## src/rtl/line_drawer.sv

```systemverilog
// line_drawer: Bresenham line rasterizer for the 640x480 1-bit framebuffer.
//
// Accepts one line request (two endpoints plus a colour) while idle. It waits
// for the upstream clear stage to report done, then emits one pixel write per
// cycle in ascending major-axis order, followed by a one-cycle done pulse.
//
// Ports:
//   clk, reset          clock; synchronous active-high reset
//   start               request strobe, sampled only while idle
//   x0, y0, x1, y1      endpoints, latched on the accepting edge
//   color_in            line colour, latched with the endpoints
//   clear_done          clear-stage done; drawing is held off while it is 0
//   x, y, color         registered pixel write data (valid with pixel_valid)
//   pixel_valid         pixel write strobe
//   busy                high in every state except idle
//   done                one-cycle pulse after the last pixel of a line
//   state_dbg           current FSM state, for debug and checkers
//
// Handshake: a request is accepted on the rising edge where start=1 and busy=0;
// there is no back-pressure on the pixel stream, so every cycle with
// pixel_valid=1 is one completed framebuffer write.
module line_drawer #(
  parameter int XW = 10,
  parameter int YW = 9
) (
  input  logic          clk,
  input  logic          reset,
  input  logic          start,
  input  logic [XW-1:0] x0,
  input  logic [YW-1:0] y0,
  input  logic [XW-1:0] x1,
  input  logic [YW-1:0] y1,
  input  logic          color_in,
  input  logic          clear_done,
  output logic [XW-1:0] x,
  output logic [YW-1:0] y,
  output logic          color,
  output logic          pixel_valid,
  output logic          busy,
  output logic          done,
  output logic [2:0]    state_dbg
);
  // Coordinates are carried XW bits wide internally because a steep line
  // moves y values onto the x (major) axis. Differences need one extra bit
  // for the sign, and the error term one more for the transient err - dy.
  localparam int DW = XW + 1;
  localparam int EW = XW + 2;
  localparam logic [XW-1:0] ONE = XW'(1);

  typedef enum logic [2:0] {
    S_IDLE     = 3'd0,
    S_WAIT_CLR = 3'd1,
    S_SETUP_A  = 3'd2,
    S_SETUP_B  = 3'd3,
    S_DRAW     = 3'd4,
    S_DONE     = 3'd5
  } state_t;

  state_t state, state_n;

  logic [XW-1:0] lx0, ly0, lx1, ly1;   // latched request
  logic          lcolor;
  logic          steep;
  logic [XW-1:0] ax0, ay0, ax1, ay1;   // transformed: a = major, ascending
  logic [DW-1:0] dx, dy;
  logic          ystep_neg;
  logic [EW-1:0] err;
  logic [XW-1:0] cx, cy;

  // Setup A: steepness test and endpoint reordering
  logic [DW-1:0] sdx, sdy, adx, ady;
  logic          steep_c, swap_c;
  logic [XW-1:0] tx0, ty0, tx1, ty1;
  // Setup B: slope terms
  logic [DW-1:0] bdx, bdy_s, bdy;
  logic          yneg_c;
  // Draw: next Bresenham step
  logic [EW-1:0] err_sub, err_nx;
  logic          err_neg;
  logic [XW-1:0] cx_nx, cy_nx;

  always_ff @(posedge clk) begin
    if (reset) state <= S_IDLE;
    else       state <= state_n;
  end

  always_comb begin
    state_n = state;
    case (state)
      S_IDLE:     if (start) state_n = S_WAIT_CLR;
      S_WAIT_CLR: if (clear_done) state_n = S_SETUP_A;
      S_SETUP_A:  state_n = S_SETUP_B;
      S_SETUP_B:  state_n = S_DRAW;
      S_DRAW:     if (cx == ax1) state_n = S_DONE;
      S_DONE:     state_n = S_IDLE;
      default:    state_n = S_IDLE;
    endcase
  end

  assign busy      = (state != S_IDLE);
  assign done      = (state == S_DONE);
  assign state_dbg = state;

  always_comb begin
    sdx     = {1'b0, lx1} - {1'b0, lx0};
    sdy     = {1'b0, ly1} - {1'b0, ly0};
    adx     = sdx[DW-1] ? -sdx : sdx;
    ady     = sdy[DW-1] ? -sdy : sdy;
    steep_c = (ady > adx);
    tx0     = steep_c ? ly0 : lx0;
    ty0     = steep_c ? lx0 : ly0;
    tx1     = steep_c ? ly1 : lx1;
    ty1     = steep_c ? lx1 : ly1;
    swap_c  = (tx0 > tx1);

    bdx     = {1'b0, ax1} - {1'b0, ax0};
    bdy_s   = {1'b0, ay1} - {1'b0, ay0};
    bdy     = bdy_s[DW-1] ? -bdy_s : bdy_s;
    yneg_c  = !(ay0 < ay1);

    // err stays in [0, dx) between steps, so one conditional add of dx
    // after subtracting dy is enough to renormalise it.
    err_sub = err - {1'b0, dy};
    err_neg = err_sub[EW-1];
    err_nx  = err_neg ? (err_sub + {1'b0, dx}) : err_sub;
    cy_nx   = cy;
    if (err_neg) cy_nx = ystep_neg ? (cy - ONE) : (cy + ONE);
    cx_nx   = cx + ONE;
  end

  // Pixel outputs are registered: the edge that enters DRAW loads the first
  // pixel, and each DRAW edge loads the next one, so pixel_valid is high for
  // exactly the cycles spent in DRAW.
  always_ff @(posedge clk) begin
    if (reset) begin
      lx0 <= '0; ly0 <= '0; lx1 <= '0; ly1 <= '0; lcolor <= 1'b0;
      steep <= 1'b0;
      ax0 <= '0; ay0 <= '0; ax1 <= '0; ay1 <= '0;
      dx <= '0; dy <= '0; ystep_neg <= 1'b0; err <= '0;
      cx <= '0; cy <= '0;
      x <= '0; y <= '0; color <= 1'b0; pixel_valid <= 1'b0;
    end else begin
      case (state)
        S_IDLE: begin
          if (start) begin
            lx0    <= x0;
            ly0    <= XW'(y0);
            lx1    <= x1;
            ly1    <= XW'(y1);
            lcolor <= color_in;
          end
        end
        S_SETUP_A: begin
          steep <= steep_c;
          ax0   <= swap_c ? tx1 : tx0;
          ay0   <= swap_c ? ty1 : ty0;
          ax1   <= swap_c ? tx0 : tx1;
          ay1   <= swap_c ? ty0 : ty1;
        end
        S_SETUP_B: begin
          dx          <= bdx;
          dy          <= bdy;
          ystep_neg   <= yneg_c;
          err         <= {2'b00, bdx[DW-1:1]};
          cx          <= ax0;
          cy          <= ay0;
          x           <= steep ? ay0 : ax0;
          y           <= YW'(steep ? ax0 : ay0);
          color       <= lcolor;
          pixel_valid <= 1'b1;
        end
        S_DRAW: begin
          if (cx == ax1) begin
            pixel_valid <= 1'b0;
          end else begin
            err <= err_nx;
            cx  <= cx_nx;
            cy  <= cy_nx;
            x   <= steep ? cy_nx : cx_nx;
            y   <= YW'(steep ? cx_nx : cy_nx);
          end
        end
        default: ;
      endcase
    end
  end

endmodule

```

## config.mk

```make
export PLATFORM = ihp-sg13g2
export DESIGN_NAME = line_drawer
export DESIGN_NICKNAME = d
export VERILOG_FILES = /design/src/rtl/line_drawer.sv
export SDC_FILE = /design/constraint.sdc
export NUM_CORES = 1
export LEC_CHECK = 0
export BUFFER_PORTS_ARGS = -buffer_cell sg13g2_buf_2
export CAP_MARGIN = 10
export CORE_UTILIZATION = 60
export DETAILED_ROUTE_END_ITERATION = 12
export PLACE_DENSITY = 0.79
export SYNTH_ARGS = -nofsm -noshare
export SYNTH_HDL_FRONTEND = slang
export SYNTH_SLANG_ARGS = --single-unit
```

## constraint.sdc

```tcl
create_clock -name clk -period 3.6 [get_ports clk]
set_clock_uncertainty 0.15 [all_clocks]
set_input_delay 0.72 -clock clk [delete_from_list [all_inputs] [get_ports clk]]
set_output_delay 0.72 -clock clk [all_outputs]
set_load 0.05 [all_outputs]
```

Word level (Yosys, flattened, before mapping)
Index checks and enable logic that the tools add are counted.
W data, S select, Z words.
{"block": "totals", "ramBits": 0, "output_inout_bits": 26, "wordCells": 88, "regBits": 159, "latch_bits": 0, "input_bits": 43, "n_memories": 0, "mem_bits_ro": 0}
{"block": "op_classes", "multipliers": 0, "magnitude_cmp": 3, "n_addsub": 12, "div_mod_pow": 0, "n_eq_ne": 10, "mux": 34, "n_reduce_logical": 8, "n_shift": 0, "bitwise": 0}
{"operator": "$mux W10", "count": 15}
{"operator": "$pmux W10 S2", "count": 3}
{"operator": "$mux W11", "count": 3}
{"operator": "$neg A11 Y11", "count": 3}
{"operator": "$sub A10 B10 Y11", "count": 3}
{"operator": "$mux W9", "count": 3}
{"operator": "$mux W12", "count": 2}
{"operator": "$pmux W12 S2", "count": 1}
{"operator": "$add A10 B1 Y10 const B", "count": 2}
{"operator": "$pmux W9 S2", "count": 1}
{"operator": "$pmux W3 S5", "count": 1}
{"operator": "$add A12 B11 Y12", "count": 1}
{"operator": "$sub A12 B11 Y12", "count": 1}
{"operator": "$gt A11 B11 Y1", "count": 1}
{"operator": "$eq A10 B10 Y1", "count": 1}
{"operator": "$gt A10 B10 Y1", "count": 1}
{"operator": "$lt A10 B10 Y1", "count": 1}
{"operator": "$sub A10 B1 Y10 const B", "count": 1}
{"operator": "$sub A9 B9 Y10", "count": 1}
{"operator": "$mux W3", "count": 3}
{"operator": "$ne A2 B2 Y1 const B", "count": 4}
{"operator": "$eq A3 B2 Y1 const B", "count": 2}
{"operator": "$eq A3 B3 Y1 const B", "count": 2}
{"operator": "$reduce_and A2 Y1", "count": 3}
{"operator": "8 further kinds", "count": 8}

Longest topological paths before layout
Gate-level depths: netlist of the first run.
{"block": "depth", "depth_word": 7, "ltp_mapped": 22}

Worst setup path after synthesis of the first run
OpenSTA, ideal clock, no wires.
{"block": "synth_path", "path_kind": "register -> register", "start": "register lx0[0]", "end": "register ay0[7]", "setup_time_ns": 0.128, "arrival_time_ns": 2.391, "path_stages_with_launch": 21, "n_path_buf": 7, "t_required_ns": 3.322, "setup_slack_ns": 0.931, "synth_period_minus_slack_ns": 2.669, "cell_sequence": "dfrbpq_1 buf_16 nor2b_2 buf_8 a221oi_1 buf_4 o21ai_1 o21ai_1 buf_4 a21o_1 buf_4 mux2_1 xor2_1 a22oi_1 nand4_1 a21o_1 o21ai_1 buf_4 buf_16 mux2_1 a22oi_1"}
{"block": "synth_between", "elab_chain_len": 7, "elab_cells_between_ends": 10, "cone_classes": "add/sub: 2; order compare: 2; mux: 6"}
{"element": "start, declared", "line": "61", "source": "logic [XW-1:0] lx0, ly0, lx1, ly1;"}
{"element": "start signal, assigned", "line": "136", "source": "lx0 <= '0; ly0 <= '0; lx1 <= '0; ly1 <= '0; lcolor <= 1'b0;"}
{"element": "start signal, assigned", "line": "146", "source": "lx0 <= x0;"}
{"element": "$sub A10 B10 Y11", "line": "105", "source": "sdx = {1'b0, lx1} - {1'b0, lx0};"}
{"element": "$neg A11 Y11", "line": "107", "source": "adx = sdx[DW-1] ? -sdx : sdx;"}
{"element": "$mux W11", "line": "107"}
{"element": "$gt A11 B11 Y1", "line": "109", "source": "steep_c = (ady > adx);"}
{"element": "$mux W10, on equally long branches", "line": "110, 112"}
{"element": "$gt A10 B10 Y1", "line": "114", "source": "swap_c = (tx0 > tx1);"}
{"element": "$mux W10 (*)", "line": "156", "source": "ay0 <= swap_c ? ty1 : ty0;"}
{"element": "end signal, assigned", "line": "156"}
{"element": "end, declared", "line": "64", "source": "logic [XW-1:0] ax0, ay0, ax1, ay1;"}
Every way passes the cells marked *; elsewhere a longest branch is shown, timed or not.
A chain may end at the register's enable or synchronous reset.

Worst setup path in the final report of the first run
{"block": "layout_path", "start": "register ly1[0]", "end": "register ay0[2]"}
{"block": "layout_between", "elab_chain_len": 7, "elab_cells_between_ends": 10, "cone_classes": "add/sub: 2; order compare: 2; mux: 6"}
{"element": "start, declared", "line": "61"}
{"element": "start signal, assigned", "line": "149", "source": "ly1 <= XW'(y1);"}
{"element": "$sub A9 B9 Y10", "line": "106", "source": "sdy = {1'b0, ly1} - {1'b0, ly0};"}
{"element": "$neg A11 Y11", "line": "108", "source": "ady = sdy[DW-1] ? -sdy : sdy;"}
{"element": "$mux W11", "line": "108"}
{"element": "$gt A11 B11 Y1", "line": "109"}
{"element": "$mux W10, on equally long branches", "line": "110, 112"}
{"element": "$gt A10 B10 Y1", "line": "114"}
{"element": "$mux W10 (*)", "line": "156"}
Marked as above.

==> results of run 1 <==
## placed cells by master (no fill, tap or decap), drive strengths merged
cell / netlist / final
a21o: 24 / 24
a21oi: 174 / 174
a221oi: 34 / 34
a22oi: 100 / 100
and2: 33 / 33
and3: 49 / 49
and4: 4 / 4
buf: 256 / 261
dfrbpq: 158 / 158
inv: 38 / 40
mux2: 51 / 51
mux4: 1 / 1
nand2: 289 / 289
nand2b: 69 / 69
nand3: 31 / 31
nand3b: 18 / 18
nand4: 15 / 15
nor2: 115 / 115
nor2b: 53 / 53
nor3: 39 / 39
nor4: 6 / 6
o21ai: 150 / 150
or2: 18 / 18
or3: 14 / 14
or4: 5 / 5
tiehi: 1 / 158
xnor2: 73 / 73
xor2: 45 / 45
## worst max-delay path: stages (launching register included)
cell and delay [ns]:
dfrbpq_1 0.22, nand2b_2 0.16, a221oi_1 0.27, a21oi_2 0.16
o21ai_1 0.33, buf_1 0.23, and2_1 0.22, nand2b_1 0.12
nand3_1 0.07, nand4_1 0.16, and2_1 0.13, a21o_1 0.13
o21ai_1 0.31, buf_1 0.29, mux2_1 0.22, a22oi_1 0.08
## per-layer routing
| metal | routed length (um) | share of wire |
|---|---|---|
| Metal2 | 25600 | 0.51 |
| Metal3 | 22000 | 0.44 |
| Metal4 | 2710 | 0.054 |
| Metal5 | 157 | 0.0031 |
## sequential cells by signal (all words and copies together) (netlist names), 3 cells and up
| signal | flops |
|---|---|
| dx | 11 |
| cy | 10 |
| cx | 10 |
| lx0 | 10 |
| ly0 | 9 |
| ax1 | 10 |
| y | 9 |
| err | 12 |
| ax0 | 10 |
| state_dbg | 3 |
| dy | 10 |
| ay0 | 10 |
| x | 10 |
| ly1 | 9 |
| ay1 | 10 |
| lx1 | 10 |
## power breakdown
group,internal (W),total (W),switching (W)
clock,0.00132,0.00194,0.000623
sequential,0.00279,0.00307,0.000286
combinational,0.00153,0.00336,0.00183
total,0.00564,0.00837,0.00274
## what timing repair did
| item | 4_1_cts | 5_1_grt |
|---|---|---|
| endpoints found under the setup margin | 0 | 31 |
| setup buffers | 0 | 2 |
| hold endpoints to repair | 0 | 0 |
## area by class of cell
type	instances	area share
Multi-Input combinational cell	1410	0.535
Sequential cell	158	0.293
Timing Repair Buffer	212	0.0631
Clock buffer	49	0.0570
Tie cell	158	0.0434
Inverter	38	0.00784
Clock inverter	2	0.000412
## metrics by stage
step	hold slack (ns)	total power, W	util
6_report	0.152	0.00837	0.647
5_1_grt	0.172	0.00882	0.647
4_1_cts	0.154	0.00833	0.647
3_5_place_dp	0.139	0.00637	0.610
3_3_place_gp	0.138	0.00627	0.610
2_1_floorplan	0.123	0.00623	-
## worst min path at each step
stage               startpoint     end  slack [ns]
global placement        lcolor  lcolor        0.14
finish                    x[0]    x[0]        0.15
CTS                     lcolor  lcolor        0.15
detailed placement        x[0]    x[0]        0.14
floorplan               ay1[9]  ay1[9]        0.12
global route              x[0]    x[0]        0.17
## kinds of logic after synthesis
logic type / Yosys count
compound gates: 482
other cells: 1
flops: 158
mux: 52
buf+inv: 294
xor+xnor: 118
simple gates: 758
==> impl_results.md, run 1 <==
- Placed instance area: 0.0249 mm^2
- Maxcap violations: 0
- Area of the die: approximately 0.057 mm^2
- TritonCTS Buffers: between 40 and 50
- Worst-Margin Slew: 0.413 ns
- Clock buffer depth: 3
- Status: finished, violations left
- Placed cells: 1974
- Mapped Cells: roughly 1900
- Core footprint: between 0.04 and 0.05 mm^2
- Sequential cell area: 0.00774 mm^2
- Cell row count: 53
- # clock sinks: 158
- Drt pass-1 iters: 5
- Sum Neg Setup Slack: 0 ns
- Peak supply drop: 6060 uV
- Slew headroom: 0.835
- Initial Utilization: 0.611
- Reg-to-Reg Start: ly1[0]
- Reg2reg end: ay0[2]
- Main area contributors after synthesis: dfrbpq_1, nand2_1, a21oi_1, o21ai_1, a22oi_1
- GR Layer Usage Metal3: 0.178
- Area occupied by multi-input gates: 0.0141 mm^2
- First-pass GRT wire length: 80000 um
- Placer Congestion: 0.520
- Critical path arrival: approximately 3.5 ns
- Syn Area/Cell: 13.4 um^2
- Area grow syn2layout: 5.94%
- Most common library cells after synthesis: nand2_1, a21oi_1, dfrbpq_1, o21ai_1, buf_1
- PwrDens: 317 mW/mm^2
- H-tree depth: 5
- Routing usage on Metal2: 0.297
- GRT Metal4 Usage: 0.00467
- GR Util All Layers: 0.116
- Ys flop type: dfrbpq_1
- Port Buf Inserts: 68
- CTS Root Cell: buf_8
- Fin. max-slew vios: 0
- Post-CTS Resized: 0
- Flop2flop setup slack: ~0.22 ns
- # DRC: 0
- XOR/XNOR share of the synthesized area: 0.0687
- Fin cells: 2027
- Synth warn: 1
- WS Path Type: register to register
- Die X: 239 um
- Main combinational cell family by area after synthesis: simple AND/OR/NAND/NOR gates
- Share of layout cells above drive strength 1: 0.0696
- Worst reg-to-reg path cell count: 15
- Final min period: 3.38 ns
- Post-synthesis mux area share: 0.0387
- Failing checks: max-fanout violations
- Area leader, netlist: dfrbpq_1
- Most numerous cell in the Yosys netlist: nand2_1
- Post-route cell area: 0.0264 mm^2
- Nets: 2070
- Hold Path Class: register to register
- Top-area cell type share of the netlist area: 0.311
- Post-synthesis simple-gate area fraction: 0.265
- Final setup viols: 0
- Number of global-route vias before repair: 12300
- Final WL: 50500 um
- Max-fanout violation count: 1
- FF+latch count, synth: about 160
- Post-DP HPWL: 39900 um
- Required @ worst endpoint: 3.69 ns
- DP Worst Slack: 0.261 ns
- P_leak: 1020 nW
- Synth Cell Area: 0.0249 mm^2
- Vias/cell: 6.36
- CP Max Fanout: 7
- # fillers: 2150
- Pin count of the biggest net entering global routing: 17
- CP endpoint: ay0[2]
- Most used routing layer: Metal2
- Gr ovfl total: 0
- Netlist cell types: 40
- FMAX: 0.296 GHz
- Clock slew at reported path FFs: 0.03 ns
- Unrepaired setup endpoints after global routing: false
- Crit. End Element: register
- Tap cells: 0
- CTS tree: built
- Complex-gate fraction of the synthesized area: 0.195
- Final setup margin: 0.225 ns
- Wirelength per Cell: 24.9 um
- Total number of vias: between 10000 and 15000
- Hold path cells: 2
- Die height: between 200 and 250 um
- Ports: 69
- Worst setup startpoint: ly1[0]
- Clk Latency, worst-skew pair: 0.37 ns
- DRT antenna net count: 0
- Antenna violations before repair: 0
- Sequential area share after synthesis: 0.311
- Hold Vio Cnt, Final: 0
- Tcrit/Tclk final: 0.938
- Hold Buf Count CTS: 0
- Kind of start point of the critical path: register
- Initial DRC count: 1076
- Diode count: 0
No activity file was read; power rests on OpenSTA's default activity.
==> inputs of run 2 (changes only) <==
Settings changed: RECOVER_POWER from default to 100, REMOVE_ABC_BUFFERS from default to 1.
==> run 2 against run 1 <==
  * The run still ends with max-fanout violations unresolved
  * Global-route usage is 0.69 points lower
  * Combinational power is 4% higher
  * Die area stayed put
  * Count of clock-buffer cells in the layout stayed put
  * Worst hold slack worse by 0.012 ns
  * Utilization is 0.22 points higher
  * Sequential share of layout area is 0.098 points lower
==> impl_results.md, run 2 (synthesized netlist as in run 1, its figures left out) <==
- Number of global-route vias before repair: 12300 (+0.065%)
- Post-CTS Setup Inserts: 0 (unchanged)
- Worst-Margin Slew: 0.515 ns (+0.102 ns)
- Core footprint: 0.0408 mm^2 (unchanged)
- Post-CTS Resized: 0 (unchanged)
- Initial Utilization: 0.611 (unchanged)
- Cell family with most CP delay: compound AO/OA/AOI/OAI gates
- Total number of vias: 12900 (+0.30%)
- Tcrit/Tclk final: 0.923 (-0.0143)
- Clock buffer depth: 3 (unchanged)
- Required @ worst endpoint: 3.67 ns (-0.02 ns)
- Max-fanout violation count: 1 (unchanged)
- Final setup viols: 0 (unchanged)
- Hold Path Class: register to register
- Clk Latency, worst-skew pair: 0.38 ns (about the same)
- Share of layout cells above drive strength 1: 0.0608 (-0.00872)
- Cell Chain, Critical Path: nor2b_2 > a221oi_1 > buf_2 > o21ai_1 > o21ai_1 > buf_2 > buf_2 > a221oi_1 > xor2_1 > xor2_1 > and4_1 > a22oi_1 > and3_2 > o21ai_1 > buf_8 > mux2_1 > a22oi_1
- Failing checks: max-fanout violations
- Crit path buf inv count: 4 (+2)
- DRT antenna net count: 0 (unchanged)
- Fin. max-slew vios: 0 (unchanged)
- TritonCTS Buffers: 49 (unchanged)
- Initial DRC count: 928 (-14%)
- FMAX: 0.301 GHz (+1.6%)
- First-pass GRT wire length: 76400 um (-4.5%)
- Port Buf Inserts: 68 (unchanged)
- Final min period: 3.32 ns (-0.0516 ns)
- Final Power: 0.00844 W (+0.78%)
- CTS Root Cell: buf_8
- Status: finished, violations left
- Vias/cell: 6.35 (-0.24%)
- Gr ovfl total: 0 (unchanged)
- Placed instance area: 0.0249 mm^2 (+0.25%)
- Max FFs per register: 12 (unchanged)
- Area of the die: 0.0570 mm^2 (unchanged)
- Pin count of the biggest net entering global routing: 17 (unchanged)
- P_leak: 1020 nW (-0.53%)
- CP Max Fanout: 8 (+1)
- Crit. End Element: register
- Hold Vio Cnt, Final: 0 (unchanged)
- Commonest non-fill, non-tap cell in the layout: nand2_1
- Cell row count: 53 (unchanged)
- # DRC: 0 (unchanged)
- Final setup margin: 0.276 ns (+0.0516 ns)
- Most flop-heavy register: err
- H-tree depth: 5 (unchanged)
- Slew headroom: 0.795 (-0.0406)
- Commonest cells after routing, fill and taps aside: nand2_1, a21oi_1, buf_1
- Wirelength per Cell: 23.4 um (-6.1%)
- Ports: 69 (unchanged)
- Regs by FF count: err (12), dx (11)
- Placer Congestion: 0.485 (-6.8%)
- CTS tree: built
- CP peak stage delay: 0.42 ns (+0.09 ns)
- PwrDens: 319 mW/mm^2 (+0.44%)
- Slowest stage cell, crit path: o21ai_1
- Critical path arrival: 3.40 ns (-0.06 ns)
- Post-route cell area: 0.0265 mm^2 (+0.34%)
- Hold Buf Count CTS: 0 (unchanged)
- Maxcap violations: 0 (unchanged)
- DP Worst Slack: 0.0461 ns (-0.214 ns)
- Diode count: 0 (unchanged)
- WS Path Type: register to register
- # clock sinks: 158 (unchanged)
- Final WL: 47600 um (-5.6%)
- Sum Neg Setup Slack: 0 ns (unchanged)
- Post-DP HPWL: 37400 um (-6.4%)
- Peak supply drop: 4440 uV (-27%)
- Nets: 2081 (+0.53%)
- Die height: 239 um (unchanged)
- Area grow syn2layout: 6.30%
- Min Hold Slack: 0.140 ns (-0.0120 ns)
- Clock slew at reported path FFs: 0.03 ns (about the same)
- Kind of start point of the critical path: register
- GR Util All Layers: 0.109 (-0.00695)
- Antenna violations before repair: 0 (unchanged)
- Drt pass-1 iters: 5 (unchanged)
- Die X: 239 um (unchanged)
- Tap cells: 0 (unchanged)
[run 2: worst paths after layout]
check	cells after the start	slack, ns	endpoint	start
worst max-delay path	17	0.28	ay0[1]	lx1[0]
worst min-delay path	2	0.14	color	lcolor
worst max register to register	17	0.28	ay0[1]	lx1[0]
worst min register to register	2	0.14	color	lcolor
[run 2: metrics by stage]
step,std cells,utilization
after floorplan,1764,-
after global placement,1974,0.611
after detailed placement,1975,0.611
after CTS,2026,0.649
after global routing,2038,0.650
final,2038,0.650
[run 2: cell type report]
class                      count  area, um^2
inverter                      38         207
fill                        2158       14300
clock buffer                  49        1500
sequential                   158        7740
clock inverter                 2        10.9
tie                          158        1150
multi-input combinational   1410       14100
timing repair buffer         223        1760
[run 2: routing by layer]
layer	part of all wire	track usage	wire, um	up-vias
Metal3	0.40	0.156	18900	494
Metal5	0.00057	0	27	-
Metal1	-	-	-	6604
Metal2	0.55	0.295	26000	5831
Metal4	0.057	0.00260	2720	5
[run 2: where the power goes]
part	total (W)	switching, W	internal, W
sequential	0.00303	0.000246	0.00279
combinational	0.00348	0.00187	0.00162
clock	0.00192	0.000603	0.00132
total	0.00844	0.00272	0.00572
[run 2: tightest hold or removal path, cell delays in order (launching register included)]
cell,delay [ns]
dfrbpq_1,0.17
nand2_1,0.03
a21oi_1,0.05
==> inputs of run 3 (changes only) <==
Settings changed: CORE_ASPECT_RATIO from default to 1.1.
==> run 3 against run 2 <==
  * The run still ends with max-fanout violations unresolved
  * Sequential power is essentially flat
  * Critical path depth is the same
  * Combinational power down 2%
  * First-iteration DRC count fell by 5.5%
  * Via count decreased by 0.84%
  * Non-clock buffer count is 4 lower
  * Worst setup slack gained 0.0011 ns
  * Design area fell by 0.23%
  * Critical endpoint is now ay0[8]
  * Largest cell class unchanged
==> impl_results.md, run 3 (synthesized netlist as in run 1, its figures left out) <==
- P_leak: 1030 nW (+1.3%)
- Placer Congestion: 0.506 (+4.3%)
- Flop pwr share: 0.361 (+0.002)
- Max-fanout violation count: 1 (unchanged)
- Tap cells: 0 (unchanged)
- Number of global-route vias before repair: 12100 (-1.8%)
- Cell row count: 56 (+5.7%)
- TritonCTS Buffers: 49 (unchanged)
- Initial DRC count: 877 (-5.5%)
- Most flop-heavy register: err
- Status: finished, violations left
- WHS Endpoint: x[0]
- Sequential cell area: 0.00774 mm^2 (unchanged)
- Worst reg-to-reg path cell count: 17 (unchanged)
- # fillers: 2210 (+2.4%)
- Total number of vias: 12800 (-0.84%)
- Clock Power Share: 0.230 (+0.002)
- Ports: 69 (unchanged)
- Worst Hold Launch: x[0]
- Drt pass-1 iters: 5 (unchanged)
- Sw Share: 0.320 (-0.00178)
- Reg2reg end: ay0[8]
- Peak supply drop: 20000 uV (+350%)
- Clock buffer depth: 3 (unchanged)
- Area of the die: 0.0570 mm^2 (about the same)
- WS Path Type: register to register
- Max FFs per register: 12 (unchanged)
- Die X: 229 um (-4.0%)
- Pin count of the biggest net entering global routing: 17 (unchanged)
- Port Buf Inserts: 68 (unchanged)
- GR Util All Layers: 0.109 (-0.000651)
- Nets: 2077 (-0.19%)
- CP Max Fanout: 8 (unchanged)
- Slew headroom: 0.803 (+0.00802)
- Regs by FF count: err (12), dx (11)
- Share of layout cells above drive strength 1: 0.0580 (-0.00283)
- Gr ovfl total: 0 (unchanged)
- Wirelength per Cell: 23.1 um (-1.0%)
- Failing checks: max-fanout violations
- Worst-Margin Slew: 0.495 ns (-0.0201 ns)
- Area grow syn2layout: 6.06%
- H-tree depth: 5 (unchanged)
- Final min period: 3.32 ns (-0.00111 ns)
- Antenna violations before repair: 0 (unchanged)
- Final setup viols: 0 (unchanged)
- Critical path arrival: 3.42 ns (+0.02 ns)
- PwrDens: 316 mW/mm^2 (-0.70%)
- Diode count: 0 (unchanged)
- Post-DP HPWL: 37500 um (+0.41%)
- Required @ worst endpoint: 3.69 ns (+0.02 ns)
- Unrepaired setup endpoints after global routing: false
- Reg-to-Reg Start: lx0[1]
- Clk Latency, worst-skew pair: 0.37 ns (about the same)
- Vias/cell: 6.31 (-0.64%)
- CTS tree: built
- DRT antenna net count: 0 (unchanged)
- Die height: 249 um (+4.2%)
- Kind of start point of the critical path: register
- FMAX: 0.301 GHz (about the same)
- Commonest non-fill, non-tap cell in the layout: nand2_1
- Comb power frac: 0.408 (-0.005)
- Tcrit/Tclk final: 0.923 (about the same)
- Core footprint: 0.0410 mm^2 (+0.68%)
- # DRC: 0 (unchanged)
- P_int: 0.00568 W (-0.66%)
- First-pass GRT wire length: 75900 um (-0.65%)
- Commonest cells after routing, fill and taps aside: nand2_1, a21oi_1, buf_1
- Hold Vio Cnt, Final: 0 (unchanged)
- Flop2flop setup slack: 0.28 ns (about the same)
- Final WL: 47100 um (-1.2%)
- Hold path cells: 2 (unchanged)
- Post-layout util: 0.644 (-0.00582)
- Post-CTS Resized: 0 (unchanged)
- Fin. max-slew vios: 0 (unchanged)
- Area occupied by multi-input gates: 0.0141 mm^2 (about the same)
- Maxcap violations: 0 (unchanged)
- P_sw: 0.00268 W (-1.5%)
- Crit. End Element: register
- Initial Utilization: 0.607 (-0.00411)
- Sum Neg Setup Slack: 0 ns (unchanged)
- # clock sinks: 158 (unchanged)
- CTS Root Cell: buf_8
- Clock slew at reported path FFs: 0.03 ns (about the same)
- Hold Path Class: register to register
## run 3: cell types whose count changed in the layout (fill, tap and decap cells not counted)
| cell | previous run | this run |
|---|---|---|
| a21oi_1 | 170 | 171 |
| a21oi_2 | 4 | 3 |
| buf_2 | 51 | 48 |
| buf_8 | 36 | 35 |
| nor2b_1 | 50 | 51 |
| nor2b_2 | 3 | 2 |
## run 3: per-stage QoR
| stage | setup WS, ns | instance area (um^2) | instances | hold slack (ns) | total power [W] |
|---|---|---|---|---|---|
| global route | 0.0239 | 26400 | 2034 | 0.154 | 0.00884 |
| finish | 0.277 | 26400 | 2034 | 0.141 | 0.00836 |
| CTS | 0.153 | 26400 | 2028 | 0.147 | 0.00833 |
| detailed placement | 0.183 | 24900 | 1977 | 0.139 | 0.00639 |
| floorplan | -0.671 | 23200 | 1764 | 0.116 | 0.00564 |
| global placement | 0.299 | 24900 | 1977 | 0.139 | 0.00626 |
## run 3: worst max path at each step
stage,startpoint,endpoint,slack [ns],cells past startpoint
5_1_grt,ly0[2],ay0[2],0.02,15
4_1_cts,lx0[1],ay0[2],0.15,16
2_1_floorplan,lx0[0],ax0[0],-0.67,13
3_5_place_dp,lx0[1],ay0[8],0.18,16
6_report,lx0[1],ay0[8],0.28,17
3_3_place_gp,ly1[0],ay0[8],0.30,16
## run 3: metal layers
layer   routed length [um]  GRT usage
Metal4                2960    0.00551
Metal2               25400      0.289
Metal5                   2          0
Metal3               18700      0.154
## run 3: layout make-up
cell class                      count  area share
Multi-Input combinational cell   1410       0.534
Sequential cell                   158       0.293
Timing Repair Buffer              219      0.0647
Clock buffer                       49      0.0569
Tie cell                          158      0.0434
Inverter                           38     0.00783
Clock inverter                      2    0.000412
## run 3: critical path: stages (launching register included)
cell and delay, ns:
dfrbpq_1 0.23, nand2b_2 0.16, a221oi_1 0.27, o21ai_1 0.18, o21ai_1 0.15, buf_2 0.15
a21o_1 0.21, mux2_1 0.22, xor2_1 0.12, a22oi_1 0.10, nand4_1 0.19, a21o_1 0.18
o21ai_1 0.09, buf_1 0.18, buf_1 0.20, buf_1 0.18, and3_1 0.16, a22oi_1 0.07
## run 3: power by group through the flow
stage	clock network [W]	logic, W	registers (W)
finish	0.00193	0.00342	0.00302
global route	0.00202	0.00376	0.00306
CTS	0.00194	0.00337	0.00302
detailed placement	0	0.00334	0.00304
global placement	0	0.00323	0.00303
floorplan	0	0.00264	0.00300
## run 3: what timing repair did
item / CTS / global route
endpoints found under the setup margin: 0 / 38
setup buffers: 0 / 6
endpoints found under the hold margin: 0 / 0
hold buffers: 0 / 0
